<file path="config.mk">
export PLATFORM = ihp-sg13g2
export DESIGN_NAME = fifo_rd_stream_adapter_flat
export DESIGN_NICKNAME = d
export VERILOG_FILES = /design/src/rtl/fifo_rd_pkg.sv /design/src/rtl/fifo_rd_stream_adapter_if.sv /design/src/rtl/fifo_rd_slot_buf.sv /design/src/rtl/fifo_rd_stream_adapter.sv /design/src/flat_wrapper.sv
export SDC_FILE = /design/constraint.sdc
export NUM_CORES = 1
export LEC_CHECK = 0
export ABC_CLOCK_PERIOD_IN_PS = 1000
export BUFFER_PORTS_ARGS = -buffer_cell sg13g2_buf_2
export CAP_MARGIN = 25
export CORE_AREA = 20 20 109 112
export DETAILED_ROUTE_END_ITERATION = 16
export DIE_AREA = 0 0 129 132
export PLACE_DENSITY_LB_ADDON = 0.3
export SYNTH_ARGS = -nofsm -noshare
export SYNTH_HDL_FRONTEND = slang
export SYNTH_SLANG_ARGS = --single-unit
</file>
<file path="constraint.sdc">
create_clock -name r_clk -period 1 [get_ports r_clk]
set_input_delay 0.05 -clock r_clk [delete_from_list [all_inputs] [get_ports r_clk]]
set_output_delay 0.05 -clock r_clk [all_outputs]
set_load 0.1 [all_outputs]
</file>
<file path="src/rtl/fifo_rd_pkg.sv">
// ---------------------------------------------------------------------------
// fifo_rd_pkg
// Shared types and constants for the FIFO read-side stream adapter.
//   DEF_DATA_WIDTH : default payload width
//   BUF_DEPTH      : number of output buffer slots
//   buf_idx_t      : slot index (0..BUF_DEPTH-1)
//   buf_cnt_t      : slot occupancy (0..BUF_DEPTH)
//   idx_next()     : ring-pointer increment with wrap at BUF_DEPTH
// ---------------------------------------------------------------------------
package fifo_rd_pkg;

    localparam int DEF_DATA_WIDTH = 8;
    localparam int BUF_DEPTH      = 3;

    typedef logic [1:0] buf_idx_t;
    typedef logic [1:0] buf_cnt_t;

    // Depth is not a power of two, so the pointer needs an explicit wrap.
    function automatic buf_idx_t idx_next(input buf_idx_t idx);
        return (idx == buf_idx_t'(BUF_DEPTH - 1)) ? buf_idx_t'(0) : idx + buf_idx_t'(1);
    endfunction

endpackage

</file>
<file path="src/rtl/fifo_rd_stream_adapter_if.sv">
// ---------------------------------------------------------------------------
// fifo_rd_stream_adapter_if
// Bundles the FIFO read-request side and the output stream side.
//   r_en    : read request to the read pointer logic
//   f_empty : FIFO empty flag (registered, 1 during reset)
//   rdata   : memory read data, valid the cycle after an accepted read
//   m_valid / m_ready / m_data : output stream
//
// Handshake rules: a FIFO read is accepted on an edge where r_en && !f_empty,
// and its data appears on rdata during the following cycle. A stream word is
// transferred on an edge where m_valid && m_ready; while m_valid is high and
// m_ready is low, m_data is held stable and m_valid does not drop.
//
// Modports: master = adapter view, slave = FIFO/consumer view.
// ---------------------------------------------------------------------------
interface fifo_rd_stream_adapter_if #(
    parameter int DATA_WIDTH = 8
);
    logic                  r_en;
    logic                  f_empty;
    logic [DATA_WIDTH-1:0] rdata;
    logic                  m_valid;
    logic                  m_ready;
    logic [DATA_WIDTH-1:0] m_data;

    modport master (
        output r_en, m_valid, m_data,
        input  f_empty, rdata, m_ready
    );

    modport slave (
        input  r_en, m_valid, m_data,
        output f_empty, rdata, m_ready
    );
endinterface

</file>
<file path="src/rtl/fifo_rd_slot_buf.sv">
// ---------------------------------------------------------------------------
// fifo_rd_slot_buf
// Three-entry ring buffer holding words already read from FIFO memory.
//   clk, rst : clock, asynchronous active-high reset
//   push     : write wdata into slot[tail] and advance tail
//   pop      : advance head (caller guarantees count != 0)
//   wdata    : word to store
//   rdata    : slot[head], combinational from registers
//   count    : occupancy 0..3
// ---------------------------------------------------------------------------
module fifo_rd_slot_buf
    import fifo_rd_pkg::*;
#(
    parameter int DATA_WIDTH = DEF_DATA_WIDTH
) (
    input  logic                  clk,
    input  logic                  rst,
    input  logic                  push,
    input  logic                  pop,
    input  logic [DATA_WIDTH-1:0] wdata,
    output logic [DATA_WIDTH-1:0] rdata,
    output buf_cnt_t              count
);

    logic [DATA_WIDTH-1:0] slots [BUF_DEPTH];
    buf_idx_t              head;
    buf_idx_t              tail;

    always_ff @(posedge clk or posedge rst) begin
        if (rst) begin
            head  <= '0;
            tail  <= '0;
            count <= '0;
        end else begin
            if (push) tail <= idx_next(tail);
            if (pop)  head <= idx_next(head);
            case ({push, pop})
                2'b10:   count <= count + buf_cnt_t'(1);
                2'b01:   count <= count - buf_cnt_t'(1);
                default: count <= count;
            endcase
        end
    end

    // Slot contents are don't-care after reset, so storage has no reset.
    always_ff @(posedge clk) begin
        if (push) slots[tail] <= wdata;
    end

    assign rdata = slots[head];

    // The read-request throttle keeps count + inflight <= 3, so a full
    // buffer can never see a push.
    a_no_overflow: assert property (@(posedge clk) disable iff (rst)
        !(push && count == buf_cnt_t'(BUF_DEPTH)));

endmodule

</file>
<file path="src/rtl/fifo_rd_stream_adapter.sv">
// ---------------------------------------------------------------------------
// fifo_rd_stream_adapter
// Read-domain consumer of the asynchronous FIFO. Issues reads, captures the
// one-cycle-latency memory data into a 3-slot buffer and presents it as a
// valid/ready stream at one word per cycle. r_en depends on registers only,
// so there is no combinational path from m_ready to r_en.
//   r_clk, rrst  : read clock, asynchronous active-high reset
//   bus          : FIFO read side and output stream (master modport)
//   rd_count     : words delivered, wraps modulo 2^CNT_WIDTH
//   dbg_count    : buffer occupancy (observation only)
//   dbg_inflight : a read was accepted last cycle and its data is on rdata
// ---------------------------------------------------------------------------
module fifo_rd_stream_adapter
    import fifo_rd_pkg::*;
#(
    parameter int DATA_WIDTH = DEF_DATA_WIDTH,
    parameter int CNT_WIDTH  = 16
) (
    input  logic                        r_clk,
    input  logic                        rrst,
    fifo_rd_stream_adapter_if.master    bus,
    output logic [CNT_WIDTH-1:0]        rd_count,
    output buf_cnt_t                    dbg_count,
    output logic                        dbg_inflight
);

    logic                  inflight;
    logic                  accept;
    logic                  pop;
    buf_cnt_t              count;
    logic [2:0]            occupancy;
    logic [DATA_WIDTH-1:0] head_data;

    // Reserve a slot for every word already requested, including the one
    // whose data is still on its way from memory.
    assign occupancy = {1'b0, count} + {2'b00, inflight};
    assign bus.r_en  = !rrst && (occupancy < 3'(BUF_DEPTH));
    assign accept    = bus.r_en && !bus.f_empty;

    assign bus.m_valid = (count != '0);
    assign bus.m_data  = head_data;
    assign pop         = bus.m_valid && bus.m_ready;

    always_ff @(posedge r_clk or posedge rrst) begin
        if (rrst) begin
            inflight <= 1'b0;
            rd_count <= '0;
        end else begin
            inflight <= accept;
            if (pop) rd_count <= rd_count + CNT_WIDTH'(1);
        end
    end

    fifo_rd_slot_buf #(
        .DATA_WIDTH (DATA_WIDTH)
    ) u_slot_buf (
        .clk   (r_clk),
        .rst   (rrst),
        .push  (inflight),
        .pop   (pop),
        .wdata (bus.rdata),
        .rdata (head_data),
        .count (count)
    );

    assign dbg_count    = count;
    assign dbg_inflight = inflight;

endmodule

</file>
<file path="src/flat_wrapper.sv">
// flat-port wrapper written by rule: the top's interface ports become plain ports
module fifo_rd_stream_adapter_flat import fifo_rd_pkg::*;
#(
    parameter int DATA_WIDTH = DEF_DATA_WIDTH,
    parameter int CNT_WIDTH  = 16
)
  (r_clk, rrst, rd_count, dbg_count, dbg_inflight, bus_r_en, bus_m_valid, bus_m_data, bus_f_empty, bus_rdata, bus_m_ready);
  fifo_rd_stream_adapter_if #(.DATA_WIDTH(DATA_WIDTH)) bus_i ();
  input  logic r_clk;
  input  logic rrst;
  output logic [CNT_WIDTH-1:0] rd_count;
  output buf_cnt_t dbg_count;
  output logic dbg_inflight;
  output wire logic [$bits(bus_i.r_en)-1:0] bus_r_en;
  output wire logic [$bits(bus_i.m_valid)-1:0] bus_m_valid;
  output wire logic [$bits(bus_i.m_data)-1:0] bus_m_data;
  input wire logic [$bits(bus_i.f_empty)-1:0] bus_f_empty;
  input wire logic [$bits(bus_i.rdata)-1:0] bus_rdata;
  input wire logic [$bits(bus_i.m_ready)-1:0] bus_m_ready;
  assign bus_r_en = bus_i.r_en;
  assign bus_m_valid = bus_i.m_valid;
  assign bus_m_data = bus_i.m_data;
  assign bus_i.f_empty = bus_f_empty;
  assign bus_i.rdata = bus_rdata;
  assign bus_i.m_ready = bus_m_ready;
  fifo_rd_stream_adapter #(.DATA_WIDTH(DATA_WIDTH), .CNT_WIDTH(CNT_WIDTH)) u_core (.r_clk(r_clk), .rrst(rrst), .bus(bus_i), .rd_count(rd_count), .dbg_count(dbg_count), .dbg_inflight(dbg_inflight));
endmodule
</file>
==> results of run 1 <==
sequential cells by signal, summed over array words and instances, names as in the netlist:
name	cells
u_core.u_slot_buf.tail	2
u_core.u_slot_buf.count	2
u_core.rd_count	16
u_core.u_slot_buf.head	2
u_core.dbg_inflight	1
u_core.u_slot_buf.slots	24
cells by family after synthesis:
kind of cell,after synthesis,synth area share
buf+inv,10,0.0197
xor+xnor,17,0.0655
simple gates,54,0.128
mux,24,0.116
compound gates,24,0.0587
flops,47,0.611
other cells,1,0.00193
layout by cell type (no fill, tap or decap), types with 2 or more instances in the layout:
cell type,n
buf_2,38
dfrbpq_1,34
mux2_1,24
buf_1,24
tiehi,24
o21ai_1,13
nand2_1,13
dfrbpq_2,13
xnor2_1,12
buf_4,9
a21oi_2,8
nor2b_2,7
buf_8,7
nand3_1,6
nor2b_1,5
xor2_1,5
buf_16,5
nand4_1,4
nand2b_1,4
nand2_2,3
inv_1,3
nor2_1,3
and2_1,2
a21oi_1,2
nor3_1,2
worst register-to-register path, stage delays in order, from the launching register on:
cell and delay [ns]:
dfrbpq_2 0.19, nand4_1 0.13, nor4_2 0.15, buf_2 0.14, nand4_1 0.14, xnor2_1 0.11
worst max path at each step:
stage,startpoint,to,slack [ns]
finish,u_core.u_slot_buf.head[0],bus_m_data[3],-0.06
global route,u_core.u_slot_buf.head[0],bus_m_data[3],-0.13
CTS,u_core.u_slot_buf.head[0],bus_m_data[3],-0.06
detailed placement,u_core.rd_count[8],u_core.rd_count[15],0.0009
global placement,u_core.rd_count[8],u_core.rd_count[15],0.02
floorplan,u_core.rd_count[6],u_core.rd_count[14],-0.21
routing by layer:
layer / global-route usage / part of all wire / vias to the layer above
Metal5: 0 / 0 / -
Metal4: 0 / 0.0057 / 0
Metal3: 0.0794 / 0.41 / 8
Metal2: 0.132 / 0.58 / 631
Metal1: - / - / 811
cell type report:
type / count / area (um2) / area share
clock inverter: 1 / 5.44 / 0.00108
timing repair buffer: 70 / 891 / 0.176
sequential: 47 / 2330 / 0.460
clock buffer: 14 / 167 / 0.0330
inverter: 3 / 18.1 / 0.00359
multi-input combinational: 119 / 1470 / 0.291
tie: 24 / 174 / 0.0345
power by group through the flow:
stage | Combinational (mW) | Clock [mW] | Sequential (mW)
floorplan | 2.05 | 0 | 4.05
global placement | 3.33 | 0 | 3.74
detailed placement | 3.36 | 0 | 3.76
CTS | 3.70 | 0.819 | 3.73
global route | 3.88 | 0.889 | 3.77
finish | 3.72 | 0.802 | 3.72
what timing repair did:
item	in CTS	in global routing
endpoints found under the hold margin	1	0
hold buffers	1	0
pin swaps	8	8
setup buffers	4	2
resized for setup	17	10
endpoints found under the setup margin	9	15
per-stage QoR:
step | worst slack [ns] | hold slack [ns] | util
after global routing | -0.134 | 0.00368 | 0.655
after detailed placement | 0.000910 | 0.166 | 0.607
after CTS | -0.0622 | 0.0146 | 0.647
after global placement | 0.0239 | 0.162 | 0.607
after floorplan | -0.210 | 0.103 | -
final | -0.0563 | 0.0222 | 0.655
==> results.yml, run 1 <==
synthesis:
  netlist_instances: 177
  ys_warn_count: 1
  synth_cell_types: 22
  synth_most_common_cell: "dfrbpq_1"
  ys_ff_latch: 47
  ys_top_cells_by_count: "dfrbpq_1, mux2_1, nand2_1"
  synth_ff_type: "dfrbpq_1"
  yosysSeqAreaShare: 0.611
  yosys-top-cells-area: "dfrbpq_1, mux2_1, xnor2_1, o21ai_1, nand2_1"
  yosys.area.top_type_share: 0.611
  avgSynthCellArea_um2: 21.3
  synth_top_area_cell: "dfrbpq_1"
  syn_area_um2: 3770
global_routing:
  antenna_found_initial: 0
  first_global_vias: 1551
  grt_max_degree: 9
  grt_usage: 0.0516
  grt_overflow: 0
  grt_first_pass_wirelength_mm: 9.59
place:
  place.gp.congestion: 0.508
  placed_area_um2: 4680
  numPortBuffers: 40
  dp_cells: 256
  dp_hpwl_mm: 4.64
setup_path:
  worst-path-buf-inv: 2
  r2r_cells: 5
  r2r-end: "u_core.rd_count[15]"
  path_cells: "buf_1 > nor2b_2 > a21oi_2 > o21ai_1 > buf_16"
  crit_path_end_kind: "output port"
  critPathSlowestCell: "o21ai_1"
  slowest_delay_ns: 0.22
  critPathMaxFanout: 5
  arrival_ns: 1.01
  reg2reg_from: "u_core.rd_count[5]"
  start_kind: "flip-flop"
  ff2ff_setup_slack_ns: 0.03
  cp_num_cells: 5
  path_class: "reg2out"
  cp.required_ns: 0.95
  critical-path-top-delay-family: "buffers and inverters"
cells_and_area:
  fill_cells: 359
  antenna_cells: 0
  fin_nets: 286
  instances_no_fill: 278
  design_area_um2: 5050
  drive_gt1_frac: 0.342
  area_growth_pct: 34.1
power_and_ir_drop:
  p_sw_mw: 2.81
  p_comb_frac: 0.451
  vdd_drop_max_mv: 10.3
  power.share.sequential: 0.452
  p_leak_nw: 208
  pwr_density_cell_nw_per_um2: 1630
  power.total_mw: 8.24
  swShare: 0.341
  intPower_mw: 5.43
  clkPwrFrac: 0.097
status:
  status: "finished with violations"
  violations: "setup timing"
worst_hold_path:
  min_path_type: "in2reg"
  whs_path_depth: 2
  hold_start: "bus_rdata[6]"
  hold_end: "u_core.u_slot_buf.slots[0][6]"
sta:
  slew_headroom: 0.902
  slew_violations: 0
  rsz0062_at_grt: "yes"
  setup_viol: 7
  worstMarginPinSlew_ns: 0.245
  drv_fanout: 0
  fin_tns_setup_ns: -0.219
  final.setup_skew_ns: 0.00405
  fmax_mhz: 947
  finalCritPeriodShare: 1.06
  hold_viol_final: 0
  min_period_ns: 1.06
  setup_slack_ns: -0.0563
routing:
  wl_per_cell_um: 22.0
  dr.pass1.iters: 4
  viasPerCell: 5.22
  vias: 1450
  drc: 0
  metal3_length_mm: 2.51
  wl_metal2_mm: 3.58
  drt.antenna.violating_nets: 0
  route.metal4.wl_um: 35
  drt_wl_total_mm: 6.13
  drtIter0Drc: 47
floorplanning:
  rows: 23
  ios: 41
  start_util: 0.488
  die_h_um: 132
  die_area_um2: 17000
  dieWidth_um: 129
  nWellTaps: 0
  design.core.area_um2: 7720
clock_network:
  cts_max_path_buffers: 2
  path_clk_slew_ns: 0.05
  clock-sinks: 47
  cts_buffers: 9
  clk_latency_ns: 0.23
  cts-root-buf: "buf_4"
  ctsHtreeMaxLevel: 3
  cts_tree: "built"
run:
  cap_violations: 0
No activity file was read; power rests on OpenSTA's default activity.
==> run 2: changes to the inputs <==
Settings changed: REMOVE_ABC_BUFFERS set to 1.
==> results.yml, run 2 (synthesized netlist as in run 1, its figures left out) <==
status:
  status: "complete, no violations"
floorplanning:
  design.core.area_um2: 7720
  dieWidth_um: 129
  rows: 23
  start_util: 0.488
  die_area_um2: 17000
  die_h_um: 132
  nWellTaps: 0
  ios: 41
place:
  numPortBuffers: 40
  dp_hpwl_mm: 4.74
  place.gp.congestion: 0.510
  pre_cts_ws_ns: 0.0263
global_routing:
  antenna_found_initial: 0
  grt_usage: 0.0512
  grt_first_pass_wirelength_mm: 9.52
  grt_max_degree: 9
  grt_overflow: 0
  first_global_vias: 1516
setup_path:
  start_kind: "flip-flop"
  arrival_ns: 0.93
  crit_path_end_kind: "output port"
  critPathMaxFanout: 6
  path_class: "reg2out"
  cp.required_ns: 0.95
cells_and_area:
  reg_top3: "u_core.u_slot_buf.slots (24), u_core.rd_count (16)"
  final_common_cell: "dfrbpq_1"
  top_register: "u_core.u_slot_buf.slots"
  largest_reg_flops: 24
  area_growth_pct: 28.4
  fill_cells: 376
  antenna_cells: 0
  fin_nets: 288
  drive_gt1_frac: 0.240
  final_cell_mix: "dfrbpq_1, buf_2, mux2_1, tiehi, buf_1"
sta:
  finalCritPeriodShare: 0.975
  slew_violations: 0
  drv_fanout: 0
  whs_ns: 0.0267
  setup_slack_ns: 0.0247
  hold_viol_final: 0
  rsz0062_at_grt: "yes"
  setup_viol: 0
  fmax_mhz: 1030
  slew_headroom: 0.912
  min_period_ns: 0.975
  worstMarginPinSlew_ns: 0.221
  final.setup_skew_ns: 0.00444
power_and_ir_drop:
  p_sw_mw: 2.64
  pwr_density_cell_nw_per_um2: 1590
  swShare: 0.344
  vdd_drop_max_mv: 8.13
  intPower_mw: 5.03
  clkPwrFrac: 0.094
  p_comb_frac: 0.430
  p_leak_nw: 215
  power.share.sequential: 0.476
routing:
  dr.pass1.iters: 4
  drtIter0Drc: 62
  vias: 1423
  wl_per_cell_um: 22.0
  drt_wl_total_mm: 6.05
  drt.antenna.violating_nets: 0
  viasPerCell: 5.17
  drc: 0
worst_hold_path:
  min_path_type: "in2reg"
clock_network:
  cts-root-buf: "buf_4"
  cts_tree: "built"
  ctsHtreeMaxLevel: 3
  clock-sinks: 47
  cts_max_path_buffers: 2
  cts_buffers: 9
  path_clk_slew_ns: 0.04
  clk_latency_ns: 0.23
run:
  cap_violations: 0
-- run 2: changes by cell type in the layout (fill, tap and decap cells not counted), sizes merged --
cell  delta
buf      -3
-- run 2: worst max-delay path, stage by stage (launching register included) --
cell and delay (ns):
dfrbpq_2 0.21, buf_8 0.09, nor2b_1 0.05, a21oi_1 0.04, o21ai_1 0.16, buf_8 0.15
-- run 2: power by group through the flow --
stage,registers [mW],logic (mW),clock network (mW)
after floorplan,4.07,1.75,0
after global placement,3.67,2.99,0
after detailed placement,3.69,3.02,0
after CTS,3.66,3.21,0.749
after global routing,3.70,3.46,0.813
final,3.65,3.30,0.719
-- run 2: what timing repair did --
action,in CTS,in global routing
resized for setup,11,10
setup buffers,2,1
pin swaps,2,5
endpoints found under the hold margin,1,0
hold buffers,1,0
endpoints found under the setup margin,9,21
-- run 2: worst paths after layout --
check | startpoint | end | slack (ns) | cells after the start
max | u_core.u_slot_buf.head[0] | bus_m_data[5] | 0.02 | 5
min | bus_rdata[5] | u_core.u_slot_buf.slots[1][5] | 0.03 | 2
max reg2reg | u_core.u_slot_buf.count[0] | u_core.rd_count[15] | 0.03 | 5
min reg2reg | u_core.rd_count[15] | u_core.rd_count[15] | 0.28 | 1
max in group asynchronous | rrst | u_core.rd_count[12] | 0.53 | 4
min in group asynchronous | rrst | u_core.rd_count[8] | 0.11 | 2
-- run 2: layout make-up --
cell class / count / area (um2) / share of cell area
clock inverters: 1 / 5.44 / 0.00112
tie cells: 24 / 174 / 0.0360
flip-flops and latches: 47 / 2300 / 0.476
multi-input cells: 119 / 1390 / 0.287
clock buffers: 9 / 131 / 0.0270
repair buffers: 72 / 818 / 0.169
inverters: 3 / 16.3 / 0.00337
-- run 2: layer usage --
| layer | wire length [um] | global-route usage | share of wire | vias up |
|---|---|---|---|---|
| Metal4 | 13 | 0 | 0.0021 | 0 |
| Metal3 | 2770 | 0.0856 | 0.46 | 6 |
| Metal5 | 0 | 0 | 0 | - |
| Metal1 | - | - | - | 813 |
| Metal2 | 3270 | 0.123 | 0.54 | 604 |
-- run 2: stage by stage --
stage                     power (mW)  cells   TNS, ns  instance area, um2   util
after floorplan                 5.82    193    -16.06                3880      -
after global placement          6.66    261         0                4560  0.591
after detailed placement        6.71    261         0                4560  0.591
after CTS                       7.61    274  -0.00183                4790  0.620
after global routing            7.98    275    -0.418                4840  0.627
final                           7.67    275         0                4840  0.627
==> run 3: changes to the inputs <==
Settings changed: HOLD_SLACK_MARGIN set to 0.15.
==> results.yml, run 3 (synthesized netlist as in run 1, its figures left out) <==
routing:
  drt_wl_total_mm: 6.21
  drt.antenna.violating_nets: 0
  viasPerCell: 5.15
  vias: 1467
  drc: 0
  drtIter0Drc: 42
  wl_per_cell_um: 21.8
  dr.pass1.iters: 4
place:
  numPortBuffers: 40
  place.gp.congestion: 0.510
  placed_area_um2: 4560
  dp_cells: 261
  dp_hpwl_mm: 4.74
floorplanning:
  dieWidth_um: 129
  rows: 23
  die_area_um2: 17000
  design.core.area_um2: 7720
  die_h_um: 132
  start_util: 0.488
  ios: 41
  nWellTaps: 0
global_routing:
  grt_usage: 0.0526
  antenna_found_initial: 0
  grt_first_pass_wirelength_mm: 9.83
  first_global_vias: 1562
  grt_max_degree: 9
  grt_overflow: 0
sta:
  fin_tns_setup_ns: 0
  min_period_ns: 0.991
  setup_viol: 0
  drv_fanout: 0
  slew_headroom: 0.912
  hold_viol_final: 0
  finalCritPeriodShare: 0.991
  fmax_mhz: 1010
  rsz0062_at_grt: "yes"
  worstMarginPinSlew_ns: 0.221
  slew_violations: 0
  final.setup_skew_ns: 0.00408
worst_hold_path:
  whs_path_depth: 4
  hold_start: "bus_m_ready"
  min_path_type: "in2reg"
setup_path:
  crit_path_end_kind: "output port"
  arrival_ns: 0.94
  critPathMaxFanout: 6
  r2r_cells: 5
  cp.required_ns: 0.95
  start_kind: "flip-flop"
  cp-startpoint: "u_core.u_slot_buf.head[0]"
  path_class: "reg2out"
  reg2reg_from: "u_core.u_slot_buf.count[0]"
clock_network:
  cts_max_path_buffers: 2
  clock-sinks: 47
  ctsHtreeMaxLevel: 3
  cts_buffers: 9
  path_clk_slew_ns: 0.04
  clk_latency_ns: 0.23
  cts_tree: "built"
  cts-root-buf: "buf_4"
cells_and_area:
  top_register: "u_core.u_slot_buf.slots"
  design_area_um2: 5000
  instances_no_fill: 285
  multiInputGateArea_um2: 1390
  area_growth_pct: 32.7
  register_area_um2: 2300
  fill_cells: 370
  reg_top3: "u_core.u_slot_buf.slots (24), u_core.rd_count (16)"
  final_cell_mix: "dfrbpq_1, buf_2, mux2_1, tiehi, buf_1"
  final_common_cell: "dfrbpq_1"
  drive_gt1_frac: 0.232
  largest_reg_flops: 24
  fin_nets: 298
  antenna_cells: 0
power_and_ir_drop:
  pwr_density_cell_nw_per_um2: 1540
  p_leak_nw: 207
  vdd_drop_max_mv: 8.37
  power.total_mw: 7.71
status:
  status: "complete, no violations"
run:
  cap_violations: 0
==> run 3: changes by cell type in the layout (fill, tap and decap cells not counted), sizes merged <==
cell	before	now
dlygate4sd3	1	11
==> run 3: area by class of cell <==
cell class                      count  share of cell area
Inverter                            3             0.00326
Sequential cell                    47               0.461
Clock buffer                        9              0.0261
Timing Repair Buffer               82               0.196
Tie cell                           24              0.0348
Multi-Input combinational cell    119               0.278
Clock inverter                      1             0.00109
==> run 3: layer usage <==
| metal | share of wire | track usage | wire length (um) |
|---|---|---|---|
| Metal5 | 0 | 0 | 0 |
| Metal4 | 0.0026 | 0 | 16 |
| Metal3 | 0.45 | 0.0869 | 2800 |
| Metal2 | 0.55 | 0.127 | 3390 |
==> run 3: timing repair <==
| action | CTS | global route |
|---|---|---|
| cloned | 0 | 0 |
| setup buffers | 2 | 1 |
| endpoints found under the hold margin | 29 | 0 |
| hold buffers | 11 | 0 |
| setup endpoints to repair | 9 | 21 |
| pin swaps | 2 | 6 |
| gates resized for setup | 11 | 10 |
==> run 3: critical path, stage by stage, from the launching register on <==
cell and delay [ns]:
dfrbpq_2 0.21, buf_8 0.09, nor2b_1 0.05, a21oi_1 0.04, o21ai_1 0.16, buf_8 0.16
==> run 3: path summary, 6_finish.rpt <==
kind,end,slack [ns]
hold / removal,u_core.rd_count[0],0.23
setup reg to reg,u_core.rd_count[15],0.03
min in group asynchronous,u_core.rd_count[8],0.48
max in group asynchronous,u_core.rd_count[14],0.15
hold reg to reg,u_core.rd_count[15],0.28
setup / recovery,bus_m_data[5],0.009
==> run 3: through the flow <==
step,util,hold slack (ns),worst slack (ns)
6_report,0.648,0.228,0.00901
5_1_grt,0.648,0.239,-0.0766
4_1_cts,0.641,0.230,-0.00183
3_5_place_dp,0.591,0.170,0.0263
3_3_place_gp,0.591,0.163,0.0641
2_1_floorplan,-,0.103,-0.583
==> run 3: power by group <==
group	total, mW	switching [mW]	internal, mW
Clock	0.717	0.384	0.334
Combinational	3.34	2.05	1.29
Sequential	3.65	0.220	3.43
